<file path="src/rtl/recv_img.sv">
// UART (8N1) receiver that writes each received byte as one pixel into an image BRAM.
// Framing errors are counted (saturating) and never advance the write pointer.
module recv_img #(
  parameter int CLOCKS_PER_BAUD = 50,
  parameter int NUM_PIXELS      = 16384,
  parameter int ADDR_WIDTH      = 14
) (
  input  logic                  clk,
  input  logic                  rst_in,
  input  logic                  rx,
  output logic [ADDR_WIDTH-1:0] address,
  output logic [7:0]            pixel,
  output logic                  we,
  output logic                  busy,
  output logic                  full_image_received,
  output logic                  frame_err,
  output logic [7:0]            err_count,
  output logic [2:0]            out_state
);

  localparam int CNT_W = $clog2(CLOCKS_PER_BAUD);
  localparam logic [CNT_W-1:0]      HALF_M1 = CNT_W'(CLOCKS_PER_BAUD / 2 - 1);
  localparam logic [CNT_W-1:0]      FULL_M1 = CNT_W'(CLOCKS_PER_BAUD - 1);
  localparam logic [ADDR_WIDTH-1:0] LAST    = ADDR_WIDTH'(NUM_PIXELS - 1);

  typedef enum logic [2:0] {
    IDLE  = 3'd0,
    START = 3'd1,
    DATA  = 3'd2,
    STOP  = 3'd3,
    BREAK = 3'd4
  } state_t;

  state_t                state, state_nx;
  logic                  rx_m, rx_s;
  logic [CNT_W-1:0]      cnt;
  logic [2:0]            bit_idx;
  logic [7:0]            shreg;
  logic [ADDR_WIDTH-1:0] wr_ptr;
  logic                  cnt_clr, shift_en, byte_ok, byte_bad;

  assign out_state = state;

  always_ff @(posedge clk or negedge rst_in) begin
    if (!rst_in) begin
      rx_m <= 1'b1;
      rx_s <= 1'b1;
    end else begin
      rx_m <= rx;
      rx_s <= rx_m;
    end
  end

  always_ff @(posedge clk or negedge rst_in) begin
    if (!rst_in) state <= IDLE;
    else         state <= state_nx;
  end

  always_comb begin
    state_nx = state;
    cnt_clr  = 1'b0;
    shift_en = 1'b0;
    byte_ok  = 1'b0;
    byte_bad = 1'b0;
    case (state)
      IDLE: begin
        if (!rx_s) begin
          state_nx = START;
          cnt_clr  = 1'b1;
        end
      end
      START: begin
        if (cnt == HALF_M1) begin
          cnt_clr  = 1'b1;
          state_nx = rx_s ? IDLE : DATA;
        end
      end
      DATA: begin
        if (cnt == FULL_M1) begin
          cnt_clr  = 1'b1;
          shift_en = 1'b1;
          if (bit_idx == 3'd7) state_nx = STOP;
        end
      end
      STOP: begin
        if (cnt == FULL_M1) begin
          cnt_clr = 1'b1;
          if (rx_s) begin
            byte_ok  = 1'b1;
            state_nx = IDLE;
          end else begin
            byte_bad = 1'b1;
            state_nx = BREAK;
          end
        end
      end
      BREAK: begin
        if (rx_s) state_nx = IDLE;
      end
      default: state_nx = IDLE;
    endcase
  end

  // Counter free-runs in IDLE/BREAK; it is always cleared before it is compared.
  always_ff @(posedge clk or negedge rst_in) begin
    if (!rst_in) begin
      cnt     <= '0;
      bit_idx <= '0;
      shreg   <= '0;
    end else begin
      cnt <= cnt_clr ? '0 : cnt + 1'b1;
      if (state != DATA) bit_idx <= '0;
      else if (shift_en) bit_idx <= bit_idx + 3'd1;
      if (shift_en) shreg <= {rx_s, shreg[7:1]};
    end
  end

  always_ff @(posedge clk or negedge rst_in) begin
    if (!rst_in) begin
      wr_ptr              <= '0;
      address             <= '0;
      pixel               <= '0;
      we                  <= 1'b0;
      busy                <= 1'b0;
      full_image_received <= 1'b0;
      frame_err           <= 1'b0;
      err_count           <= '0;
    end else begin
      we                  <= byte_ok;
      frame_err           <= byte_bad;
      full_image_received <= 1'b0;
      if (byte_bad && err_count != 8'hFF) err_count <= err_count + 8'd1;
      if (byte_ok) begin
        address <= wr_ptr;
        pixel   <= shreg;
        if (wr_ptr == LAST) begin
          wr_ptr              <= '0;
          busy                <= 1'b0;
          full_image_received <= 1'b1;
        end else begin
          wr_ptr <= wr_ptr + 1'b1;
          busy   <= 1'b1;
        end
      end
    end
  end

endmodule
</file>
<file path="config.mk">
export PLATFORM = ihp-sg13g2
export DESIGN_NAME = recv_img
export DESIGN_NICKNAME = d
export VERILOG_FILES = /design/src/rtl/recv_img.sv
export SDC_FILE = /design/constraint.sdc
export NUM_CORES = 1
export LEC_CHECK = 0
export BUFFER_PORTS_ARGS = -buffer_cell sg13g2_buf_4
export CAP_MARGIN = 20
export CORE_UTILIZATION = 35
export DETAILED_ROUTE_END_ITERATION = 6
export REMOVE_ABC_BUFFERS = 1
export SYNTH_ARGS = -nofsm -noshare
export SYNTH_HDL_FRONTEND = slang
export SYNTH_SLANG_ARGS = --single-unit
</file>
<file path="constraint.sdc">
create_clock -name clk -period 3.35 [get_ports clk]
set_input_delay 0.5025 -clock clk [delete_from_list [all_inputs] [get_ports clk]]
set_output_delay 0.5025 -clock clk [all_outputs]
set_load 0.01 [all_outputs]
</file>
==> metrics.cfg, run 1 <==
[run_status]
outcome = complete, but fails checks
violations = max-fanout violations

[floorplan]
rows = 32
initial_core_util_pct = 36.66
die_y_um = 161.0
die_area_sq_um = 25920
core_sq_um = 15150
taps = 0
die_x_um = 161.0
io_pins = 40

[yosys]
syn_area_sq_um = 5556
netlist_top_cells_area = dfrbpq_1 (62%), mux2_1 (11%), xnor2_1 (3.1%)
syn_area_per_cell_sq_um = 21.96
synth.top_cell.area_share_pct = 61.72
synth_top_cell_by_area = dfrbpq_1
syn_inst = 253
yosysWarnings = 1
synth.yosys.seq_area_share_pct = 61.72
ys_ff_latch = 70
ys_types = 31

[global_routing]
antenna_found_initial = 0
grt_util_all_layers_pct = 4.652
grt_max_degree = 17
grt_pass1_vias = 2110
grt_pass1_wl_um = 13640
overflow = 0

[sta]
hold_ws_ps = 195.4
relSlewSlack_pct = 84.63
setup_viol = 0
fin_crit_ps = 1521
grt_setup_unrepaired = no
tns_ps = 0
report.final.slew_viol_count = 0
finalCritPeriodShare_pct = 45.40
fanout_violations = 1
worstMarginPinSlew_ps = 385.3
hold_violations = 0
fmax_ghz = 0.6576
clock_skew_ps = 3.277

[route]
drtPass1Iterations = 4
wl_metal2_um = 4434
wl_metal3_um = 3683
wl_per_cell_um = 24.98
dr_wl_metal4_um = 50
wirelength_um = 8168
drc = 0
antenna_left = 0
num_vias = 1979
drt_iter0_drc = 95
avgViaCountPerCell = 6.052

[critical_path]
cpMaxStageDelayCell = buf_1
rr_endpoint = address[6]
crit_path_end_kind = flop
critPathMaxFanout = 8
arrival_ps = 1730
critPathRequiredTime_ps = 3560
r2r-start = cnt[0]
r2r_cells = 5
cp_cell_sequence = nand3b_1 > or4_1 > nor3_2 > buf_1 > mux2_1
crit_type = flop to flop
cp_slowest_stage_delay_ps = 270
critPathBufInv = 1
cp_top_family = simple AND/OR/NAND/NOR gates
start_kind = flop
ff2ff_setup_slack_ps = 1830

[final_layout]
antenna_cells = 0
fin_nets = 322
area_delta_synth_final_pct = 18.48
postLayoutCellArea_sq_um = 6583
fill_cells = 893
instances_no_fill = 327
drive_above_1_share_pct = 17.74

[min_path]
min_to = rx_s
hold_path_class = flop to flop
hold_path_depth = 0
worstHoldStart = rx_m

[clocking]
cts_buffer_depth = 2
cts-root-buf = buf_4
clk_pin_slew_ps = 30
htree_levels = 4
post_cts_resized = 0
hold_buffers = 0
cts_buffers = 17
cts_setup_buffers = 0
clock_sinks = 70
clk_latency_ps = 330
cts_tree = done

[place]
dpl.hpwl_um = 6031
postPlaceCellArea_sq_um = 6136
gp_congestion = 0.4884
place.port_buffers = 39
dpl.cell_count = 300

[pwr]
irDropWorstVdd_mv = 3.424
cellLeakagePower_nw = 575.7
p_per_area_nw_per_um2 = 285.5

[flow_run]
cap_violations = 0

-- kinds of logic (layout without fill, tap and decap cells) --
group | after synthesis | in the layout | share of synthesized area [%]
flip-flops | 70 | 70 | 61.72
buffers and inverters | 25 | 99 | 3.560
multiplexers | 35 | 35 | 11.43
AND/OR/NAND/NOR | 86 | 86 | 14.89
XOR/XNOR | 22 | 22 | 5.748
AO/OA/AOI/OAI | 15 | 15 | 2.645
-- final cells by class --
type / count / area (sq um) / area share, %
flip-flops and latches: 70 / 3429 / 52.09
multi-input cells: 158 / 1929 / 29.30
repair buffers: 57 / 696.7 / 10.58
clock buffers: 17 / 391.9 / 5.954
inverters: 15 / 81.65 / 1.240
clock inverters: 10 / 54.43 / 0.8269
-- routing by layer --
layer | global-route usage [%] | part of all wire, % | vias to the layer above
Metal1 | - | - | 1078
Metal2 | 11.58 | 54 | 884
Metal3 | 7.493 | 45 | 17
Metal4 | 0 | 0.61 | 0
Metal5 | 0 | 0 | -
-- cell usage after synthesis (all sizes together) --
master  count
a21o        1
a21oi       6
a221oi      1
a22oi       1
and2        3
and3        1
and4        2
buf        10
dfrbpq     70
inv        15
mux2       35
nand2      14
nand2b      3
nand3       8
nand3b      3
nand4       9
nor2       12
nor2b       4
nor3       14
nor4        8
o21ai       6
or2         1
or3         1
or4         3
xnor2      12
xor2       10
-- report_power, final --
part,switching (W),internal [W]
Sequential,0.0000220,0.00117
Combinational,0.0000492,0.0000425
Clock,0.000225,0.000368
-- worst max-delay path by stage --
stage / slack [ps] / cells after the start / from / end
after global placement: 1880 / 5 / cnt[0] / address[7]
after global routing: 1670 / 5 / cnt[0] / address[11]
final: 1830 / 5 / cnt[0] / address[6]
after floorplan: 1560 / 4 / cnt[0] / address[10]
after CTS: 1810 / 5 / cnt[0] / address[6]
after detailed placement: 1810 / 5 / cnt[0] / address[5]
-- per-stage QoR --
step	util (%)	power, W	setup WS (ps)
CTS	43.44	0.001895	1809
finish	43.44	0.001879	1829
detailed placement	40.49	0.001299	1813
global route	43.44	0.001945	1670
floorplan	-	0.001259	1565
global placement	40.49	0.001296	1882
-- sequential cells by signal (all words and copies together), names as in the netlist --
| signal | count |
|---|---|
| full_image_received | 1 |
| address | 14 |
| bit_idx | 3 |
| cnt | 6 |
| shreg | 8 |
| rx_m | 1 |
| busy | 1 |
| we | 1 |
| pixel | 8 |
| frame_err | 1 |
| out_state | 3 |
| wr_ptr | 14 |
| rx_s | 1 |
| err_count | 8 |
-- worst register-to-register path, stage by stage (launching register included) --
cell,delay [ps]
dfrbpq_1,240
nand3b_1,240
or4_1,260
nor3_2,180
buf_1,270
mux2_1,210
-- cell usage in the layout, fill, tap and decap left out, drive strengths merged, types with 2 or more instances in the layout --
| master | Yosys | layout |
|---|---|---|
| o21ai | 6 | 6 |
| buf | 10 | 74 |
| nor2b | 4 | 4 |
| nand2 | 14 | 14 |
| nor4 | 8 | 8 |
| or4 | 3 | 3 |
| nand3b | 3 | 3 |
| dfrbpq | 70 | 70 |
| and2 | 3 | 3 |
| xnor2 | 12 | 12 |
| mux2 | 35 | 35 |
| nand4 | 9 | 9 |
| and4 | 2 | 2 |
| inv | 15 | 25 |
| nand2b | 3 | 3 |
| nor3 | 14 | 14 |
| nor2 | 12 | 12 |
| xor2 | 10 | 10 |
| nand3 | 8 | 8 |
| a21oi | 6 | 6 |
(Power assumes the default switching activity.)
==> run 2, diff against run 1 <==
Clock period 3.35 ns to 1.3 ns, I/O delays scaled along.
==> metrics.cfg, run 2 (synthesized netlist as in run 1, its figures left out) <==
[critical_path]
crit_path_end_kind = flop  ; unchanged
ff2ff_setup_slack_ps = 70  ; was 1830 ps
start_kind = flop  ; unchanged
crit_type = flop to flop  ; unchanged
critPathMaxFanout = 8  ; unchanged
critPathRequiredTime_ps = 1520  ; was 3560 ps
arrival_ps = 1450  ; was 1730 ps

[route]
avgViaCountPerCell = 6.159  ; was 6.052
wirelength_um = 8429  ; was 8168 um
drtPass1Iterations = 4  ; unchanged
antenna_left = 0  ; unchanged
drc = 0  ; unchanged
drt_iter0_drc = 120  ; was 95
wl_per_cell_um = 24.79  ; was 24.98 um
num_vias = 2094  ; was 1,979

[floorplan]
rows = 32  ; unchanged
taps = 0  ; unchanged
die_area_sq_um = 25920  ; unchanged
die_x_um = 161.0  ; unchanged
initial_core_util_pct = 36.66  ; unchanged
die_y_um = 161.0  ; unchanged
io_pins = 40  ; unchanged
core_sq_um = 15150  ; unchanged

[place]
dpl.hpwl_um = 6317  ; was 6031 um
postPlaceCellArea_sq_um = 6254  ; was 6136 sq um
gp_congestion = 0.4956  ; was 0.4884
dpl.cell_count = 312  ; was 300
dp_slack_ps = 53.11  ; was 1813 ps
place.port_buffers = 39  ; unchanged

[sta]
fanout_violations = 1  ; unchanged
setup_ws_ps = 66.95  ; was 1829 ps
finalCritPeriodShare_pct = 94.85  ; was 45.40%
grt_setup_unrepaired = yes  ; was no
clock_skew_ps = 7.820  ; was 3.277 ps
fin_crit_ps = 1233  ; was 1521 ps
tns_ps = 0  ; unchanged
report.final.slew_viol_count = 0  ; unchanged
hold_ws_ps = 69.33  ; was 195.4 ps
fmax_ghz = 0.8110  ; was 0.6576 GHz
relSlewSlack_pct = 89.04  ; was 84.63%
worstMarginPinSlew_ps = 274.9  ; was 385.3 ps
hold_violations = 0  ; unchanged
setup_viol = 0  ; unchanged

[final_layout]
area_delta_synth_final_pct = 21.29  ; was 18.48%
largest_registers = address (14), wr_ptr (14)  ; unchanged
antenna_cells = 0  ; unchanged
postLayoutCellArea_sq_um = 6739  ; was 6583 sq um
instances_no_fill = 340  ; was 327
drive_above_1_share_pct = 20.88  ; was 17.74%
mostFrequentLayoutCell = dfrbpq_1  ; unchanged
fill_cells = 876  ; was 893
fin_nets = 335  ; was 322
final_cell_mix = dfrbpq_1 (70), buf_4 (40), mux2_1 (35)  ; unchanged

[global_routing]
grt_pass1_wl_um = 13710  ; was 13,640 um
grt_util_all_layers_pct = 4.706  ; was 4.652%
use_metal4_pct = 0.1572  ; was 0%
grt_max_degree = 17  ; unchanged
grt_pass1_vias = 2236  ; was 2,110
grtUsagemetal3_pct = 7.802  ; was 7.493%
overflow = 0  ; unchanged
use_metal2_pct = 11.27  ; was 11.58%
top_usage_layer = Metal2  ; unchanged
antenna_found_initial = 0  ; unchanged

[clocking]
clk_latency_ps = 340  ; was 330 ps
clk_pin_slew_ps = 30  ; about the same
clock_sinks = 70  ; unchanged
cts_buffers = 17  ; unchanged
cts_tree = done  ; unchanged
htree_levels = 4  ; unchanged
cts-root-buf = buf_4  ; unchanged
cts_buffer_depth = 2  ; unchanged

[run_status]
outcome = complete, but fails checks  ; unchanged
violations = max-fanout violations  ; unchanged

[min_path]
hold_path_class = input port to asynchronous set/reset pin  ; was flop to flop

[flow_run]
cap_violations = 0  ; unchanged

[pwr]
p_per_area_nw_per_um2 = 724.4  ; was 285.5 nW/um^2
cellLeakagePower_nw = 571.9  ; was 575.7 nW
irDropWorstVdd_mv = 7.636  ; was 3.424 mV

## run 2: what timing repair did
action,4_1_cts,5_1_grt
resized for setup,0,4
setup buffers,0,0
hold buffers,1,0
endpoints found under the hold margin,1,0
endpoints found under the setup margin,0,10
## run 2: report_power, final
group / internal (W) / switching (W)
clock network: 0.000950 / 0.000586
registers: 0.00302 / 0.0000542
logic: 0.000127 / 0.000144
total: 0.00410 / 0.000784
## run 2: final timing paths
kind,startpoint,to,cells after the start
max,cnt[2],address[3],6
min,rst_in,err_count[2],1
max reg2reg,cnt[2],address[3],6
min reg2reg,rx_m,rx_s,0
max in group asynchronous,rst_in,rx_s,3
min in group clk,rx_m,rx_s,0
## run 2: final cells by class
type | instances | area [sq um] | share of cell area [%]
inverters | 15 | 83.46 | 1.239
repair buffers | 70 | 832.8 | 12.36
multi-input cells | 158 | 1947 | 28.89
clock buffers | 17 | 391.9 | 5.816
flip-flops and latches | 70 | 3429 | 50.89
clock inverters | 10 | 54.43 | 0.8078
## run 2: worst max-delay path: stages, from the launching register on
cell and delay [ps]:
dfrbpq_1 220, nand2b_1 110, or4_1 240, nor3_2 110, buf_8 120, buf_2 140
mux2_1 180
## run 2: metrics by stage
step	total power, W	utilization [%]
finish	0.004881	44.47
global route	0.005040	44.47
CTS	0.004908	44.32
detailed placement	0.003370	41.27
global placement	0.003359	41.27
floorplan	0.003245	-
## run 2: metal layers
metal | part of all wire [%] | routed length (um) | up-vias
Metal3 | 47 | 3942 | 31
Metal1 | - | - | 1106
Metal2 | 52 | 4355 | 957
Metal5 | 0 | 0 | -
Metal4 | 1.6 | 132 | 0
==> run 3, diff against run 2 <==
Settings changed: CTS_BUF_LIST from default to sg13g2_buf_8.
==> metrics.cfg, run 3 (synthesized netlist as in run 1, its figures left out) <==
[run_status]
outcome = complete, but fails checks  ; unchanged
violations = max-fanout violations  ; unchanged

[global_routing]
grt_pass1_wl_um = 13750  ; was 13,710 um
antenna_found_initial = 0  ; unchanged
grt_pass1_vias = 2238  ; was 2,236
grt_max_degree = 17  ; unchanged
overflow = 0  ; unchanged
grt_util_all_layers_pct = 4.721  ; was 4.706%

[clocking]
clock_sinks = 70  ; unchanged
cts-root-buf = buf_8  ; was buf_4
htree_levels = 4  ; unchanged
cts_tree = done  ; unchanged
hold_buffers = 0  ; was 1
cts_buffer_depth = 2  ; unchanged
cts_buffers = 17  ; unchanged
clk_pin_slew_ps = 30  ; about the same
clk_latency_ps = 230  ; was 340 ps

[route]
antenna_left = 0  ; unchanged
wl_metal2_um = 4322  ; was 4355 um
wl_metal3_um = 3952  ; was 3942 um
drtPass1Iterations = 4  ; unchanged
wirelength_um = 8471  ; was 8429 um
dr_wl_metal4_um = 195  ; was 132 um
avgViaCountPerCell = 6.177  ; was 6.159
num_vias = 2094  ; unchanged
drc = 0  ; unchanged
drt_iter0_drc = 102  ; was 120
wl_per_cell_um = 24.99  ; was 24.79 um

[critical_path]
crit_path_end_kind = flop  ; unchanged
rr_endpoint = address[3]  ; unchanged
crit_type = flop to flop  ; unchanged
r2r-start = cnt[2]  ; unchanged
arrival_ps = 1340  ; was 1450 ps
critPathRequiredTime_ps = 1400  ; was 1520 ps
critPathMaxFanout = 8  ; unchanged
r2r_cells = 6  ; unchanged
ff2ff_setup_slack_ps = 60  ; was 70 ps
start_kind = flop  ; unchanged

[sta]
fin_crit_ps = 1237  ; was 1233 ps
setup_viol = 0  ; unchanged
report.final.slew_viol_count = 0  ; unchanged
grt_setup_unrepaired = no  ; was yes
finalCritPeriodShare_pct = 95.16  ; was 94.85%
clock_skew_ps = 3.841  ; was 7.820 ps
relSlewSlack_pct = 89.17  ; was 89.04%
fanout_violations = 1  ; unchanged
fmax_ghz = 0.8084  ; was 0.8110 GHz
worstMarginPinSlew_ps = 271.5  ; was 274.9 ps
hold_violations = 0  ; unchanged

[final_layout]
largest_registers = address (14), wr_ptr (14)  ; unchanged
instances_no_fill = 339  ; was 340
mostFrequentLayoutCell = dfrbpq_1  ; unchanged
postLayoutCellArea_sq_um = 6731  ; was 6739 sq um
area_delta_synth_final_pct = 21.16  ; was 21.29%
drive_above_1_share_pct = 20.94  ; was 20.88%
fill_cells = 879  ; was 876
antenna_cells = 0  ; unchanged
fin_nets = 334  ; was 335
final_cell_mix = dfrbpq_1 (70), buf_4 (39), mux2_1 (35)  ; was dfrbpq_1 (70), buf_4 (40), mux2_1 (35)

[pwr]
swShare_pct = 15.94  ; was 16.05%
intPower_w = 0.004122  ; was 0.004097 W
p_comb_share_pct = 5.5  ; about the same
p_per_area_nw_per_um2 = 728.5  ; was 724.4 nW/um^2
seqPwrFrac_pct = 62.8  ; was 63.0%
pwr-share-clk_pct = 31.8  ; was 31.5%
power_switching_w = 0.0007816  ; was 0.0007837 W
cellLeakagePower_nw = 571.9  ; about the same
irDropWorstVdd_mv = 8.345  ; was 7.636 mV

[place]
dpl.cell_count = 312  ; unchanged
gp_congestion = 0.4956  ; unchanged
place.port_buffers = 39  ; unchanged
postPlaceCellArea_sq_um = 6254  ; unchanged
dpl.hpwl_um = 6317  ; unchanged

[floorplan]
taps = 0  ; unchanged
die_x_um = 161.0  ; unchanged
rows = 32  ; unchanged
io_pins = 40  ; unchanged
core_sq_um = 15150  ; unchanged
die_area_sq_um = 25920  ; unchanged
die_y_um = 161.0  ; unchanged
initial_core_util_pct = 36.66  ; unchanged

[min_path]
min_to = rx_m
worstHoldStart = rx
hold_path_class = input port to flop  ; was input port to asynchronous set/reset pin
hold_path_depth = 2

[flow_run]
cap_violations = 0  ; unchanged

[run 3: critical path, stage by stage, from the launching register on]
cell      delay, ps
dfrbpq_1        210
nand2b_1        110
or4_1           240
nor3_2          110
buf_8           120
buf_2           140
mux2_1          180
[run 3: repair_timing]
item	4_1_cts	5_1_grt
gates resized for setup	0	4
setup endpoints to repair	0	10
setup buffers	0	0
[run 3: final cells by class]
cell class	count	area (sq um)	area share [%]
clock buffers	17	401.0	5.957
repair buffers	69	816.5	12.13
multi-input cells	158	1947	28.92
flip-flops and latches	70	3429	50.94
inverters	15	83.46	1.240
clock inverters	10	54.43	0.8086
[run 3: how the worst max path moves through the flow]
stage | end | from | cells past startpoint | slack [ps]
floorplan | address[10] | cnt[0] | 4 | -490
global placement | err_count[6] | cnt[3] | 5 | 90
detailed placement | err_count[3] | out_state[0] | 5 | 50
CTS | err_count[3] | out_state[0] | 5 | 60
global route | err_count[5] | cnt[2] | 5 | 3
finish | address[3] | cnt[2] | 6 | 60
[run 3: stage by stage]
stage               hold slack (ps)  setup WS, ps  TNS, ps  util (%)  power, W
floorplan                     183.6        -485.4   -10970         -  0.003245
global placement              184.1         87.78        0     41.27  0.003359
detailed placement            185.3         53.11        0     41.27  0.003370
CTS                           85.55         58.66        0     44.28  0.004931
global route                  82.40         2.914        0     44.42  0.005059
finish                        93.70         62.93        0     44.42  0.004904
[run 3: power groups by stage]
| stage | logic [W] | clock network (W) | registers [W] |
|---|---|---|---|
| floorplan | 0.000133 | 0 | 0.00311 |
| global placement | 0.000260 | 0 | 0.00310 |
| global route | 0.000304 | 0.00167 | 0.00308 |
| CTS | 0.000270 | 0.00159 | 0.00308 |
| finish | 0.000268 | 0.00156 | 0.00308 |
| detailed placement | 0.000268 | 0 | 0.00310 |
[run 3: metal layers]
metal | track usage, % | part of all wire, % | up-vias
Metal3 | 7.815 | 47 | 34
Metal2 | 11.32 | 51 | 957
Metal4 | 0.1572 | 2.3 | 0
Metal5 | 0 | 0 | -
Metal1 | - | - | 1103
